--- src/rtl/bmp_stream_tx.sv ---
// Streams one 24-bpp BMP file per frame: fixed 54-byte header, then the pixel rows
// (B,G,R per pixel) with zero padding to a 4-byte row boundary.
module bmp_stream_tx #(
    parameter int WIDTH  = 200,
    parameter int HEIGHT = 200
) (
    input  logic        pixClk,
    input  logic        rst_n,
    input  logic        start,
    input  logic [23:0] pix_in,
    input  logic        pix_valid,
    output logic        pix_ready,
    output logic [7:0]  byte_out,
    output logic        byte_valid,
    input  logic        byte_ready,
    output logic        busy,
    output logic        done
);

    localparam int ROWB  = 3 * WIDTH;
    localparam int PAD   = (4 - (ROWB % 4)) % 4;
    localparam int IMG   = (ROWB + PAD) * HEIGHT;
    localparam int FSIZE = 54 + IMG;

    localparam logic [11:0] COL_LAST = 12'(WIDTH - 1);
    localparam logic [11:0] ROW_LAST = 12'(HEIGHT - 1);
    localparam logic [1:0]  PAD_LAST = 2'(PAD);

    localparam logic [2:0] S_IDLE = 3'd0;
    localparam logic [2:0] S_HDR  = 3'd1;
    localparam logic [2:0] S_PIX  = 3'd2;
    localparam logic [2:0] S_PAD  = 3'd3;
    localparam logic [2:0] S_DONE = 3'd4;

    logic [2:0]  state;
    logic [5:0]  hdr_idx;   // index of the next header byte to load
    logic [11:0] col;
    logic [11:0] row;
    logic        row_end;   // last pixel of the row has been accepted
    logic [1:0]  pend;      // pixel bytes still to load after the current one
    logic [1:0]  pad_idx;   // pad bytes loaded so far in this row
    logic [15:0] hold;      // {R,G} of the pixel being emitted
    logic        xfer;

    // Every 4-byte field starts at an offset == 2 (mod 4), so the low index bits
    // select the little-endian byte directly.
    function automatic logic [7:0] hdr_byte(input logic [5:0] idx);
        logic [31:0] f;
        logic [1:0]  sh;
        sh = idx[1:0] - 2'd2;
        case (idx) inside
            [6'd2:6'd5]:   f = 32'(FSIZE);
            [6'd10:6'd13]: f = 32'd54;
            [6'd14:6'd17]: f = 32'd40;
            [6'd18:6'd21]: f = 32'(WIDTH);
            [6'd22:6'd25]: f = 32'(HEIGHT);
            [6'd26:6'd27]: f = 32'd1;
            [6'd34:6'd37]: f = 32'(IMG);
            [6'd38:6'd45]: f = 32'd2835;
            default:       f = 32'd0;
        endcase
        hdr_byte = 8'(f >> {sh, 3'b000});
        if (idx == 6'd0)  hdr_byte = 8'h42;
        if (idx == 6'd1)  hdr_byte = 8'h4D;
        if (idx == 6'd28) hdr_byte = 8'h18;
    endfunction

    assign xfer      = byte_valid && byte_ready;
    assign busy      = (state != S_IDLE);
    assign done      = (state == S_DONE);
    assign pix_ready = (state == S_PIX) && (pend == 2'd0) && !row_end &&
                       (!byte_valid || byte_ready);

    // NOTE: reset is synchronous, so it lives inside the clocked branch and wins over
    // every other condition; all state uses non-blocking assignments.
    always_ff @(posedge pixClk) begin
        if (!rst_n) begin
            state      <= S_IDLE;
            byte_out   <= 8'h00;
            byte_valid <= 1'b0;
            hdr_idx    <= 6'd0;
            col        <= 12'd0;
            row        <= 12'd0;
            row_end    <= 1'b0;
            pend       <= 2'd0;
            pad_idx    <= 2'd0;
            hold       <= 16'd0;
        end else begin
            case (state)
                S_IDLE: if (start) begin
                    state      <= S_HDR;
                    byte_out   <= 8'h42;
                    byte_valid <= 1'b1;
                    hdr_idx    <= 6'd1;
                    col        <= 12'd0;
                    row        <= 12'd0;
                    row_end    <= 1'b0;
                    pend       <= 2'd0;
                end
                S_HDR: if (xfer) begin
                    if (hdr_idx == 6'd54) begin
                        byte_valid <= 1'b0;
                        state      <= S_PIX;
                    end else begin
                        byte_out <= hdr_byte(hdr_idx);
                        hdr_idx  <= hdr_idx + 6'd1;
                    end
                end
                S_PIX: begin
                    if (pix_ready && pix_valid) begin
                        byte_out   <= pix_in[7:0];
                        byte_valid <= 1'b1;
                        hold       <= pix_in[23:8];
                        pend       <= 2'd2;
                        if (col == COL_LAST) begin
                            col     <= 12'd0;
                            row_end <= 1'b1;
                        end else begin
                            col <= col + 12'd1;
                        end
                    end else if (xfer) begin
                        if (pend != 2'd0) begin
                            byte_out <= (pend == 2'd2) ? hold[7:0] : hold[15:8];
                            pend     <= pend - 2'd1;
                        end else begin
                            byte_valid <= 1'b0;
                            if (row_end) begin
                                if (PAD != 0) begin
                                    state      <= S_PAD;
                                    byte_out   <= 8'h00;
                                    byte_valid <= 1'b1;
                                    pad_idx    <= 2'd1;
                                end else begin
                                    row_end <= 1'b0;
                                    if (row == ROW_LAST) state <= S_DONE;
                                    else row <= row + 12'd1;
                                end
                            end
                        end
                    end
                end
                S_PAD: if (xfer) begin
                    if (pad_idx == PAD_LAST) begin
                        byte_valid <= 1'b0;
                        row_end    <= 1'b0;
                        if (row == ROW_LAST) begin
                            state <= S_DONE;
                        end else begin
                            row   <= row + 12'd1;
                            state <= S_PIX;
                        end
                    end else begin
                        pad_idx <= pad_idx + 2'd1;
                    end
                end
                S_DONE:  state <= S_IDLE;
                default: state <= S_IDLE;
            endcase
        end
    end

endmodule

--- config.mk ---
export PLATFORM = asap7
export DESIGN_NAME = bmp_stream_tx
export DESIGN_NICKNAME = d
export VERILOG_FILES = /design/src/rtl/bmp_stream_tx.sv
export SDC_FILE = /design/constraint.sdc
export NUM_CORES = 1
export LEC_CHECK = 0
export ABC_CLOCK_PERIOD_IN_PS = 600
export BUFFER_PORTS_ARGS = -buffer_cell BUFx2_ASAP7_75t_R
export CAP_MARGIN = 20
export CORE_MARGIN = 0.75
export CORE_UTILIZATION = 64
export CORNER = BC
export DETAILED_ROUTE_END_ITERATION = 8
export PLACE_DENSITY = 0.87
export SYNTH_ARGS = -nofsm -noshare
export SYNTH_HDL_FRONTEND = slang
export SYNTH_SLANG_ARGS = --single-unit
--- constraint.sdc ---
# times in ps, capacitances in fF
create_clock -name pixClk -period 600 [get_ports pixClk]
set_clock_uncertainty 15 [all_clocks]
set_input_delay 60 -clock pixClk [delete_from_list [all_inputs] [get_ports pixClk]]
set_output_delay 60 -clock pixClk [all_outputs]
set_load 2 [all_outputs]
Yosys cells after proc, flatten, opt, wreduce, memory -nomap -nowiden. Cells that the tools add are included.

Register bits after elaboration: 63. Input bits: 29.

$add $sub $neg: 6. Magnitude comparators: 16. Eq/ne operators: 26. Shift operators: 1. Mux-type cells: 69. Bitwise operators: 1. Reductions and logical operators: 37.

Operators with widths (count): $mux W12 (11); $mux W32 (4); $mux W17 (7); $mux W8 (10); $pmux W12 S3 (1); $mux W3 (11); $shr A32 B5 Y8 (1); $add A12 B1 Y12 const B (2); $eq A12 B8 Y1 const B (2); $le A6 B5 Y1 const B (4); $pmux W12 S2 (1); $pmux W8 S3 (1); $ne A2 B2 Y1 const B (10); $ge A6 B5 Y1 const B (3); $mux W6 (3); $reduce_and A8 Y1 (2); $logic_and A1 B1 Y1 (13); $ge A6 B4 Y1 const B (2); $ge A6 B6 Y1 const B (2); $le A6 B6 Y1 const B (2); $pmux W3 S4 (1); $pmux W6 S2 (1); $mux W1 (11); $reduce_and A10 Y1 (1); 36 further kinds (50).

Logic depth before layout (Yosys ltp). Gate-level depths: netlist of run 1.

Word-level depth: 21. Mapped depth: 9. Gate-level depth less buffers: 6.

Worst setup path before layout of run 1. Ideal clock, no wire load.

Path type: reg-to-reg. Start point: reg, netlist name hdr_idx[3]. End point: reg col[10]. Setup time: 15.0 ps. Arrival time: 215.4 ps. Slack: 354.5 ps. Cell stages (with the launch flop): 8. Clock period less this slack: 245.5 ps. Path through: DFFHQNx1 INVx1 OR5x1 OA21x2 BUFx6f OR5x1 XOR2x2 AND2x2.

RTL lines: to (signal assigned) (line 119) `col <= col + 12'd1;`; to (decl) (line 37) `logic [11:0] col;`.

Worst setup path after layout of run 1.
Start point: reg state[1]. End point: reg col[10].

Cells in the longest elaborated chain, start to end: 7.

Ends and longest elaborated chain: from (decl) (line 35) `logic [2:0] state;`; from (signal assigned) (line 78) `state <= S_IDLE;`; from (signal assigned) (line 91) `state <= S_HDR;`; from (signal assigned) (line 103) `state <= S_PIX;`; $eq A3 B2 Y1 (line 71, 89); $logic_and A1 B1 Y1 (3 in a row) (line 71) `assign pix_ready = (state == S_PIX) && (pend == 2'd0) && !row_end &&`; $logic_and A1 B1 Y1 (line 110) `if (pix_ready && pix_valid) begin`; $ne A2 B1 Y1 (no source line); $reduce_and A3 Y1 (no source line).

Several ways; a longest one is shown, not always the timed one. A chain may end at the register's enable or synchronous reset.

==> metrics.txt, run 1 <==
critical path class=flip-flop to flip-flop; Die Ht=10.8 um; Ports=41; Final Max Slew Viols=0; total gr overflow=0; top sig layer=M5; Cells after DPL=530; routed vias=4,166; area delta synth->final=7.26%; most common cell after layout, fill and taps aside=DFFHQNx1; fmax=3330 MHz; RePlAce Congestion=0.579; Mapped Cells=452; vias in the first global route=3,777; Worst path max stage delay=70 ps; Max Cap Violations=0; share of cells above drive strength 1=34.7%; WL M3=483 um; DRT M2 WL=386 um; Mapped Area=55.6 um2; clock-pin slew on the worst setup and hold paths=24 ps; CP max FO=14; residual DRC count=0; count of different cell masters after synthesis=34; Final TNS setup=0 ps; Core ar.=85.3 um2; first-pass GRT wire length=1690 um; CTS tree=done; crit path time final=300 ps; setup bufs post-CTS=0; FF-to-FF setup slack=300 ps; Synth Register Bits=63; top-area cell type share of the netlist area=33.0%; Initial Utilization=65.2%; share of the cycle needed by the critical path after routing=50.0%; Arrival @ worst endpoint=323 ps; worst-path cell chain=INVx2, OA211x2, AO221x1, OR5x1, XOR2x2, AND2x2; R2R cell count=6; Finished Layout Cells=546; Worst VDD drop=2.54 mV; multi-input logic area=33.1 um2; Worst-Skew Late Latency=46 ps; cell row count=34; post-route ant nets=0; Detailed Routing Iterations Pass 1=4; Yosys warnings=1; pin count of the biggest net entering global routing=43; Hold Path Stages=2; # clock sinks=63; r2r startpoint=state[1]; Startpoint Class=flip-flop; CP top delay family=compound AO/OA/AOI/OAI gates; CTS hold repair buffers=0; syn nets=481; Die X=10.8 um; Lkg Pwr=0.0376 uW; Seq. cell area=18.4 um2; Final setup violation count=0; post-synth top area cell=DFFHQNx1; total track usage=11.2%; syn avg cell area=0.123 um2; Final nets=502; Max Buffers Root-to-Sink=2; worst-margin pin slew=123 ps; RSZ-0062 raised after global routing=false; Min-Delay Endpoint=hold[8]; Buffers on Ports=40; Final Hold Fails=0; M4 WL=99 um; CP max-delay cell=DFFHQNx1; min-delay worst type=input pin to flip-flop; most frequent cells in the layout=63 x DFFHQNx1, 59 x NAND2x1, 50 x BUFx2; CP required=623 ps; Slew Limit Headroom=61.6%; clock root buffer=BUFx2; die area=117 um2; routed vias/inst=7.63; H-tree depth=3; Crit. End Element=flip-flop; initial DRC count=156; worst hold start=pix_in[16]; Detail Placement HPWL=728 um; WP buf/inv=1; Filler Cells Inserted=429; Pwr Density=7120 mW/mm2; post-layout util=70.0%; post-CTS sizing=0; FF-to-FF End=col[10]; Avg WL per Cell=1.84 um; largest cells by area after synthesis=DFFHQNx1 33%, OA211x2 9.4%, NAND2x1 9.3%; antenna cells=0; Routed Wire Length=1000 um; sequential share of the synthesized area=33.0%; outcome=finished clean; clock buffer count from CTS=9
registers in the layout (all words and copies together), names as in the netlist:
register	cells
row	12
state	3
col	12
byte_valid	1
hold	16
pend	2
pad_idx	2
hdr_idx	6
byte_out	8
row_end	1
per-stage QoR:
step	area, um2	setup WS, ps	hold slack [ps]	power, uW
floorplan	55.6	355	29.4	302
global placement	58.0	307	30.7	313
detailed placement	58.0	304	30.6	315
CTS	59.6	304	16.5	425
global route	59.6	296	14.6	436
finish	59.6	300	16.7	425
how the worst max path moves through the flow:
stage,slack [ps],from,to,cells after the start
global route,296,state[1],col[10],6
global placement,307,state[1],col[10],6
finish,300,state[1],col[10],6
CTS,304,state[1],col[10],6
floorplan,355,hdr_idx[3],col[10],7
detailed placement,304,state[1],col[10],6
metal layers:
| metal | track usage (%) | vias up |
|---|---|---|
| M5 | 3.86 | 0 |
| M2 | 27.0 | 2169 |
| M4 | 2.25 | 50 |
| M1 | - | 1663 |
| M7 | 0 | - |
| M6 | 0 | 0 |
| M3 | 21.6 | 284 |
cells in the mapped netlist:
| master | instances |
|---|---|
| DFFHQNx1 | 63 |
| NAND2x1 | 59 |
| OA211x2 | 45 |
| INVx1 | 36 |
| AND3x1 | 30 |
| AND2x2 | 22 |
| BUFx2 | 22 |
| AO21x1 | 20 |
| OA21x2 | 20 |
| NOR2x1 | 17 |
| OR3x1 | 16 |
| AND4x1 | 13 |
| OR4x1 | 13 |
| OAI21x1 | 10 |
| OR5x1 | 10 |
| AO32x1 | 7 |
| XOR2x2 | 7 |
| AOI21x1 | 5 |
| AOI211x1 | 4 |
| BUFx3 | 4 |
| OR2x2 | 4 |
| AND5x1 | 3 |
| AO221x1 | 3 |
| NOR3x1 | 3 |
| XNOR2x2 | 3 |
| AND2x4 | 2 |
| BUFx4f | 2 |
| BUFx6f | 2 |
| INVx2 | 2 |
| AND4x2 | 1 |
| AO211x2 | 1 |
| AO21x2 | 1 |
| AO31x2 | 1 |
| NOR2x2 | 1 |
cell type report:
cell class                      instances  share of cell area (%)
Clock buffer                           15                    2.59
Clock inverter                          1                   0.122
Tap cell                               68                    3.32
Sequential cell                        63                    30.8
Multi-Input combinational cell        321                    55.4
Inverter                               38                    2.84
Timing Repair Buffer                   40                    4.89
cells by family after synthesis:
kind of cell           Yosys count  share of synthesized area, %
flip-flops                      63                          33.0
XOR/XNOR                        10                          2.88
buffers and inverters           68                          7.50
AO/OA/AOI/OAI                  117                          23.9
AND/OR/NAND/NOR                194                          32.6
power by group:
| part | switching (uW) | total (uW) | internal (uW) | leakage (uW) |
|---|---|---|---|---|
| clock network | 58.2 | 115 | 57.1 | 0.00120 |
| registers | 15.2 | 191 | 176 | 0.0103 |
| logic | 62.0 | 118 | 56.1 | 0.0261 |
| total | 135 | 425 | 289 | 0.0376 |
(Power assumes the default switching activity.)
==> run 2: changes to the inputs <==
==> config.mk (replaced) <==
export PLATFORM = asap7
export DESIGN_NAME = bmp_stream_tx
export DESIGN_NICKNAME = d
export VERILOG_FILES = /design/src/rtl/bmp_stream_tx.sv
export SDC_FILE = /design/constraint.sdc
export NUM_CORES = 1
export LEC_CHECK = 0
export ABC_AREA = 1
export ABC_CLOCK_PERIOD_IN_PS = 280
export BUFFER_PORTS_ARGS = -buffer_cell BUFx2_ASAP7_75t_R
export CAP_MARGIN = 20
export CORE_MARGIN = 0.75
export CORE_UTILIZATION = 60
export CORNER = BC
export DETAILED_ROUTE_END_ITERATION = 8
export PLACE_DENSITY = 0.82
export SYNTH_ARGS = -nofsm -noshare
export SYNTH_HDL_FRONTEND = slang
export SYNTH_SLANG_ARGS = --single-unit
==> constraint.sdc (replaced) <==
# times in ps, capacitances in fF
create_clock -name pixClk -period 280 [get_ports pixClk]
set_clock_uncertainty 15 [all_clocks]
set_input_delay 28 -clock pixClk [delete_from_list [all_inputs] [get_ports pixClk]]
set_output_delay 28 -clock pixClk [all_outputs]
set_load 2 [all_outputs]
==> metrics.txt, run 2 <==
Largest regs=hold: 16 flops, col: 12 flops, row: 12 flops; post-synth top area cell=DFFHQNx1; FF-to-FF End=row[8]; routed vias/inst=6.74; count leader, synth=INVx1; Final Max Slew Viols=0; cell row count=36; Worst path max stage delay=56 ps; share of cells above drive strength 1=32.3%; clock share of power=17.5%; initial DRC count=106; clock root buffer=BUFx2; worst hold start=pix_in[7]; Mapped Area=58.7 um2; Ports=41; clock-pin slew on the worst setup and hold paths=29 ps; CTS tree=done; Switch Pwr=699 uW; critical path class=flip-flop to flip-flop; Post-Place Worst Slack=13.0 ps; routed vias=4,468; syn nets=525; Final setup violation count=0; Levels on crit path=9; post-layout util=71.4%; Detailed Routing Iterations Pass 1=3; RSZ-0062 raised after global routing=false; Lkg Pwr=0.0422 uW; Core ar.=96.1 um2; RePlAce Congestion=0.555; Crit. End Element=flip-flop; CP top delay family=simple AND/OR/NAND/NOR gates; worst-margin pin slew=117 ps; Die X=11.4 um; Initial Utilization=61.1%; Synth top cells by count=65 x INVx1, 63 x DFFHQNx1, 53 x NAND2x1, 49 x NOR2x1, 41 x AO21x1; Detail Placement HPWL=793 um; Int Power=919 uW; largest cells by area after synthesis=DFFHQNx1 31%, NAND2x1 7.9%, NOR2x1 7.3%; Worst VDD drop=8.61 mV; FF-to-FF setup slack=15 ps; Hold Path Stages=5; top_reg_cell synth=DFFHQNx1; crit path time final=265 ps; antenna cells=0; Post-synth ARST share=0%; syn avg cell area=0.118 um2; count of different cell masters after synthesis=30; switching part of the total power=43.2%; Comb power frac=52.5%; Finished Layout Cells=663; most frequent cells in the layout=88 x BUFx2, 65 x INVx1, 62 x DFFHQNx1; sequential share of the synthesized area=31.3%; Worst-Skew Late Latency=50 ps; min-delay worst type=input pin to flip-flop; outcome=finished clean; Min-Delay Endpoint=byte_out[7]; sequential share of power=30.0%; CP max-delay cell=DFFHQNx1; Pwr Total=1620 uW; Routed Wire Length=1110 um; r2r startpoint=state[2]; residual DRC count=0; Mapped Cells=496; Buffers on Ports=40; Arrival @ worst endpoint=285 ps; Synth Register Bits=63; CP required=300 ps; first-pass GRT wire length=1840 um; die area=130 um2; total gr overflow=0; top-area cell type share of the netlist area=31.3%; total track usage=11.1%; H-tree depth=3; area delta synth->final=16.8%; CP max FO=13; R2R cell count=9; Avg WL per Cell=1.67 um; worst-path cell chain=AND2x4, NAND2x2, INVx1, NAND2x1, NAND3x1, AOI211x1, BUFx6f, OR2x2, AOI21x1; fmax=3780 MHz; vias in the first global route=4,206; clock buffer count from CTS=9; Slew Limit Headroom=63.4%; post-route ant nets=0; share of the cycle needed by the critical path after routing=94.6%; final worst slack=15.1 ps; Max Buffers Root-to-Sink=2; Final Hold Fails=0; Final nets=615; Max Cap Violations=0; Pwr Density=23,600 mW/mm2; Cells after DPL=600; Final TNS setup=0 ps; Most flops, register=hold; # clock sinks=63; Die Ht=11.4 um; WP buf/inv=2; max reg flops=16; Yosys warnings=1; Startpoint Class=flip-flop; pin count of the biggest net entering global routing=30; most common cell after layout, fill and taps aside=BUFx2
==> run 2: kinds of logic (layout without fill, tap and decap cells) <==
logic type	after synthesis	after routing	synth area share, %
AND/OR/NAND/NOR	185	185	30.7
XOR/XNOR	5	5	1.37
buffers and inverters	88	183	8.02
flip-flops	63	63	31.3
AO/OA/AOI/OAI	155	155	28.6
==> run 2: stage by stage <==
step / hold WS [ps] / area, um2
detailed placement: 26.5 / 63.2
CTS: 0.974 / 67.9
global route: 1.06 / 68.6
finish: 2.17 / 68.6
floorplan: 19.8 / 58.7
global placement: 25.6 / 63.2
==> run 2: repair_timing <==
item,4_1_cts,5_1_grt
resized for setup,0,1
hold buffers,39,0
setup buffers,0,8
hold endpoints to repair,23,0
setup endpoints to repair,0,1
==> run 2: final cells by class <==
class / count / area (um2)
Multi-Input combinational cell: 345 / 35.6
Fill cell: 462 / 27.5
Sequential cell: 63 / 18.4
Timing Repair Buffer: 97 / 7.39
Inverter: 70 / 3.22
Tap cell: 72 / 2.10
Clock buffer: 11 / 1.33
Clock inverter: 5 / 0.539
==> run 2: worst max-delay path by stage <==
| stage | from | endpoint | slack (ps) |
|---|---|---|---|
| after floorplan | state[1] | row[5] | 27 |
| after CTS | state[1] | byte_out[3] | 10 |
| after global routing | state[2] | row[5] | 7 |
| after detailed placement | state[1] | byte_out[3] | 13 |
| final | state[2] | row[8] | 15 |
| after global placement | state[2] | byte_out[3] | 19 |
==> run 2: routing by layer <==
layer	part of all wire [%]	wire length, um	track usage [%]	vias up
M4	7.9	88	2.59	28
M3	52	579	23.7	205
M5	2.2	24	2.49	0
M2	38	417	25.0	2417
M1	-	-	-	1818
M7	0	0	0	-
M6	0	0	0	0
==> run 2: power by group through the flow <==
stage	logic, uW	clock network [uW]	registers (uW)
after floorplan	697	0	492
after global placement	773	0	499
after detailed placement	779	0	500
after CTS	794	284	485
after global routing	885	295	490
final	849	283	486
==> run 2: worst register-to-register path: stages (launching register included) <==
cell,delay [ps]
DFFHQNx1,56
AND2x4,23
NAND2x2,14
INVx1,24
NAND2x1,18
NAND3x1,18
AOI211x1,23
BUFx6f,29
OR2x2,24
AOI21x1,8
==> run 3: changes to the inputs <==
--- a/config.mk
+++ b/config.mk
@@ -6,14 +6,17 @@
 export NUM_CORES = 1
 export LEC_CHECK = 0
 export ABC_AREA = 1
-export ABC_CLOCK_PERIOD_IN_PS = 280
+export ABC_CLOCK_PERIOD_IN_PS = 320
 export BUFFER_PORTS_ARGS = -buffer_cell BUFx2_ASAP7_75t_R
 export CAP_MARGIN = 20
+export CELL_PAD_IN_SITES_DETAIL_PLACEMENT = 1
+export CELL_PAD_IN_SITES_GLOBAL_PLACEMENT = 1
 export CORE_MARGIN = 0.75
-export CORE_UTILIZATION = 60
+export CORE_UTILIZATION = 51
 export CORNER = BC
 export DETAILED_ROUTE_END_ITERATION = 8
-export PLACE_DENSITY = 0.82
+export PLACE_DENSITY_LB_ADDON = 0.1
+export SLEW_MARGIN = 40
 export SYNTH_ARGS = -nofsm -noshare
 export SYNTH_HDL_FRONTEND = slang
 export SYNTH_SLANG_ARGS = --single-unit
==> constraint.sdc (replaced) <==
# times in ps, capacitances in fF
create_clock -name pixClk -period 320 [get_ports pixClk]
set_clock_uncertainty 15 [all_clocks]
set_input_delay 32 -clock pixClk [delete_from_list [all_inputs] [get_ports pixClk]]
set_output_delay 32 -clock pixClk [all_outputs]
set_load 2 [all_outputs]
==> metrics.txt, run 3 (synthesis results as in run 2) <==
Buffers on Ports=40; share of the cycle needed by the critical path after routing=94.8%; Die Ht=12.2 um; Arrival @ worst endpoint=324 ps; worst-path cell chain=AND2x4, NAND2x2, NOR2x2, NAND3x2, BUFx3, INVx1, NOR2x1, AO21x1, AOI21x1, AOI21x1; most frequent cells in the layout=69 x BUFx2, 65 x INVx1, 63 x DFFHQNx1; Detail Placement HPWL=897 um; Switch Pwr=583 uW; Worst-Skew Late Latency=47 ps; clock root buffer=BUFx4; initial DRC count=73; Pwr Total=1400 uW; clock buffer count from CTS=9; Worst VDD drop=7.94 mV; total track usage=10.1%; critical path class=flip-flop to flip-flop; Core ar.=113 um2; sequential share of power=30.6%; Slew Limit Headroom=61.8%; fmax=3300 MHz; Filler Cells Inserted=893; # clock sinks=63; most common cell after layout, fill and taps aside=BUFx2; Crit. End Element=flip-flop; switching part of the total power=41.6%; Final Max Slew Viols=0; Avg WL per Cell=1.83 um; clock-pin slew on the worst setup and hold paths=17 ps; outcome=finished clean; CP required=341 ps; CP max-delay cell=DFFHQNx1; RePlAce Congestion=0.571; share of cells above drive strength 1=29.3%; Comb power frac=48.1%; Worst path max stage delay=55 ps; Final nets=591; Final TNS setup=0 ps; Largest regs=hold: 16 flops, col: 12 flops, row: 12 flops; die area=150 um2; routed vias=4,279; antenna cells=0; Max Cap Violations=0; RSZ-0062 raised after global routing=false; Lkg Pwr=0.0412 uW; crit path time final=303 ps; pin count of the biggest net entering global routing=37; area delta synth->final=14.5%; cell row count=39; H-tree depth=3; Pwr Density=20,900 mW/mm2; Initial Utilization=52.1%; vias in the first global route=4,236; Ports=41; min-delay worst type=input pin to flip-flop; first-pass GRT wire length=1950 um; max reg flops=16; Die X=12.2 um; Most flops, register=hold; Routed Wire Length=1180 um; residual DRC count=0; clock share of power=21.3%; Final Hold Fails=0; Detailed Routing Iterations Pass 1=3; Int Power=818 uW; Final setup violation count=0; routed vias/inst=6.63; CP max FO=36; CTS tree=done; Startpoint Class=flip-flop; total gr overflow=0; Max Buffers Root-to-Sink=2; worst-margin pin slew=122 ps; Most common cell on crit path=AOI21x1; post-route ant nets=0
run 3: repair_timing:
| item | CTS | global route |
|---|---|---|
| hold endpoints to repair | 22 | 4 |
| hold buffers | 24 | 4 |
| gates resized for setup | 0 | 0 |
| setup buffers | 0 | 0 |
run 3: power by group through the flow:
stage	registers, uW	clock network (uW)	logic (uW)
final	429	298	674
after detailed placement	441	0	668
after CTS	429	299	676
after floorplan	430	0	610
after global placement	439	0	662
after global routing	432	309	708
run 3: worst paths after layout:
kind                            startpoint          end  slack (ps)  cells past startpoint
worst max register to register    state[0]  byte_out[5]          17                     10
worst min-delay path             pix_in[1]  byte_out[1]           1                      5
worst min register to register      row[1]       row[1]          27                      1
worst max-delay path              state[0]  byte_out[5]          17                     10
run 3: metrics by stage:
step	instance area, um2	setup slack, ps	hold slack (ps)	cells	util, %
3_3_place_gp	62.8	25.5	25.8	601	55.8
2_1_floorplan	58.7	67.2	23.8	496	-
4_1_cts	66.9	19.3	0.0213	641	59.4
3_5_place_dp	62.8	20.3	26.6	601	55.8
5_1_grt	67.2	5.96	0.172	645	59.7
6_report	67.2	16.7	1.13	645	59.7
run 3: layer usage:
metal	routed length, um	vias up	GRT usage (%)	share of wire, %
M1	-	1770	-	-
M2	509	2351	23.4	43
M3	582	128	20.4	49
M4	58	30	2.35	4.9
M5	27	0	2.85	2.3
M6	0	0	0	0
M7	0	-	0	0
run 3: final cells by class:
type | count | area [um2] | share of cell area, %
clock buffer | 14 | 2.13 | 3.17
clock inverter | 2 | 0.175 | 0.260
inverter | 70 | 3.22 | 4.80
multi-input combinational | 345 | 35.6 | 53.0
sequential | 63 | 18.4 | 27.3
tap | 78 | 2.27 | 3.39
timing repair buffer | 73 | 5.39 | 8.03
run 3: worst max-delay path: cells and delay by family (launching register included):
family	cells	cell delay (ps)
AND/OR/NAND/NOR	5	92
flip-flops	1	55
buffers and inverters	2	90
AO/OA/AOI/OAI	3	32
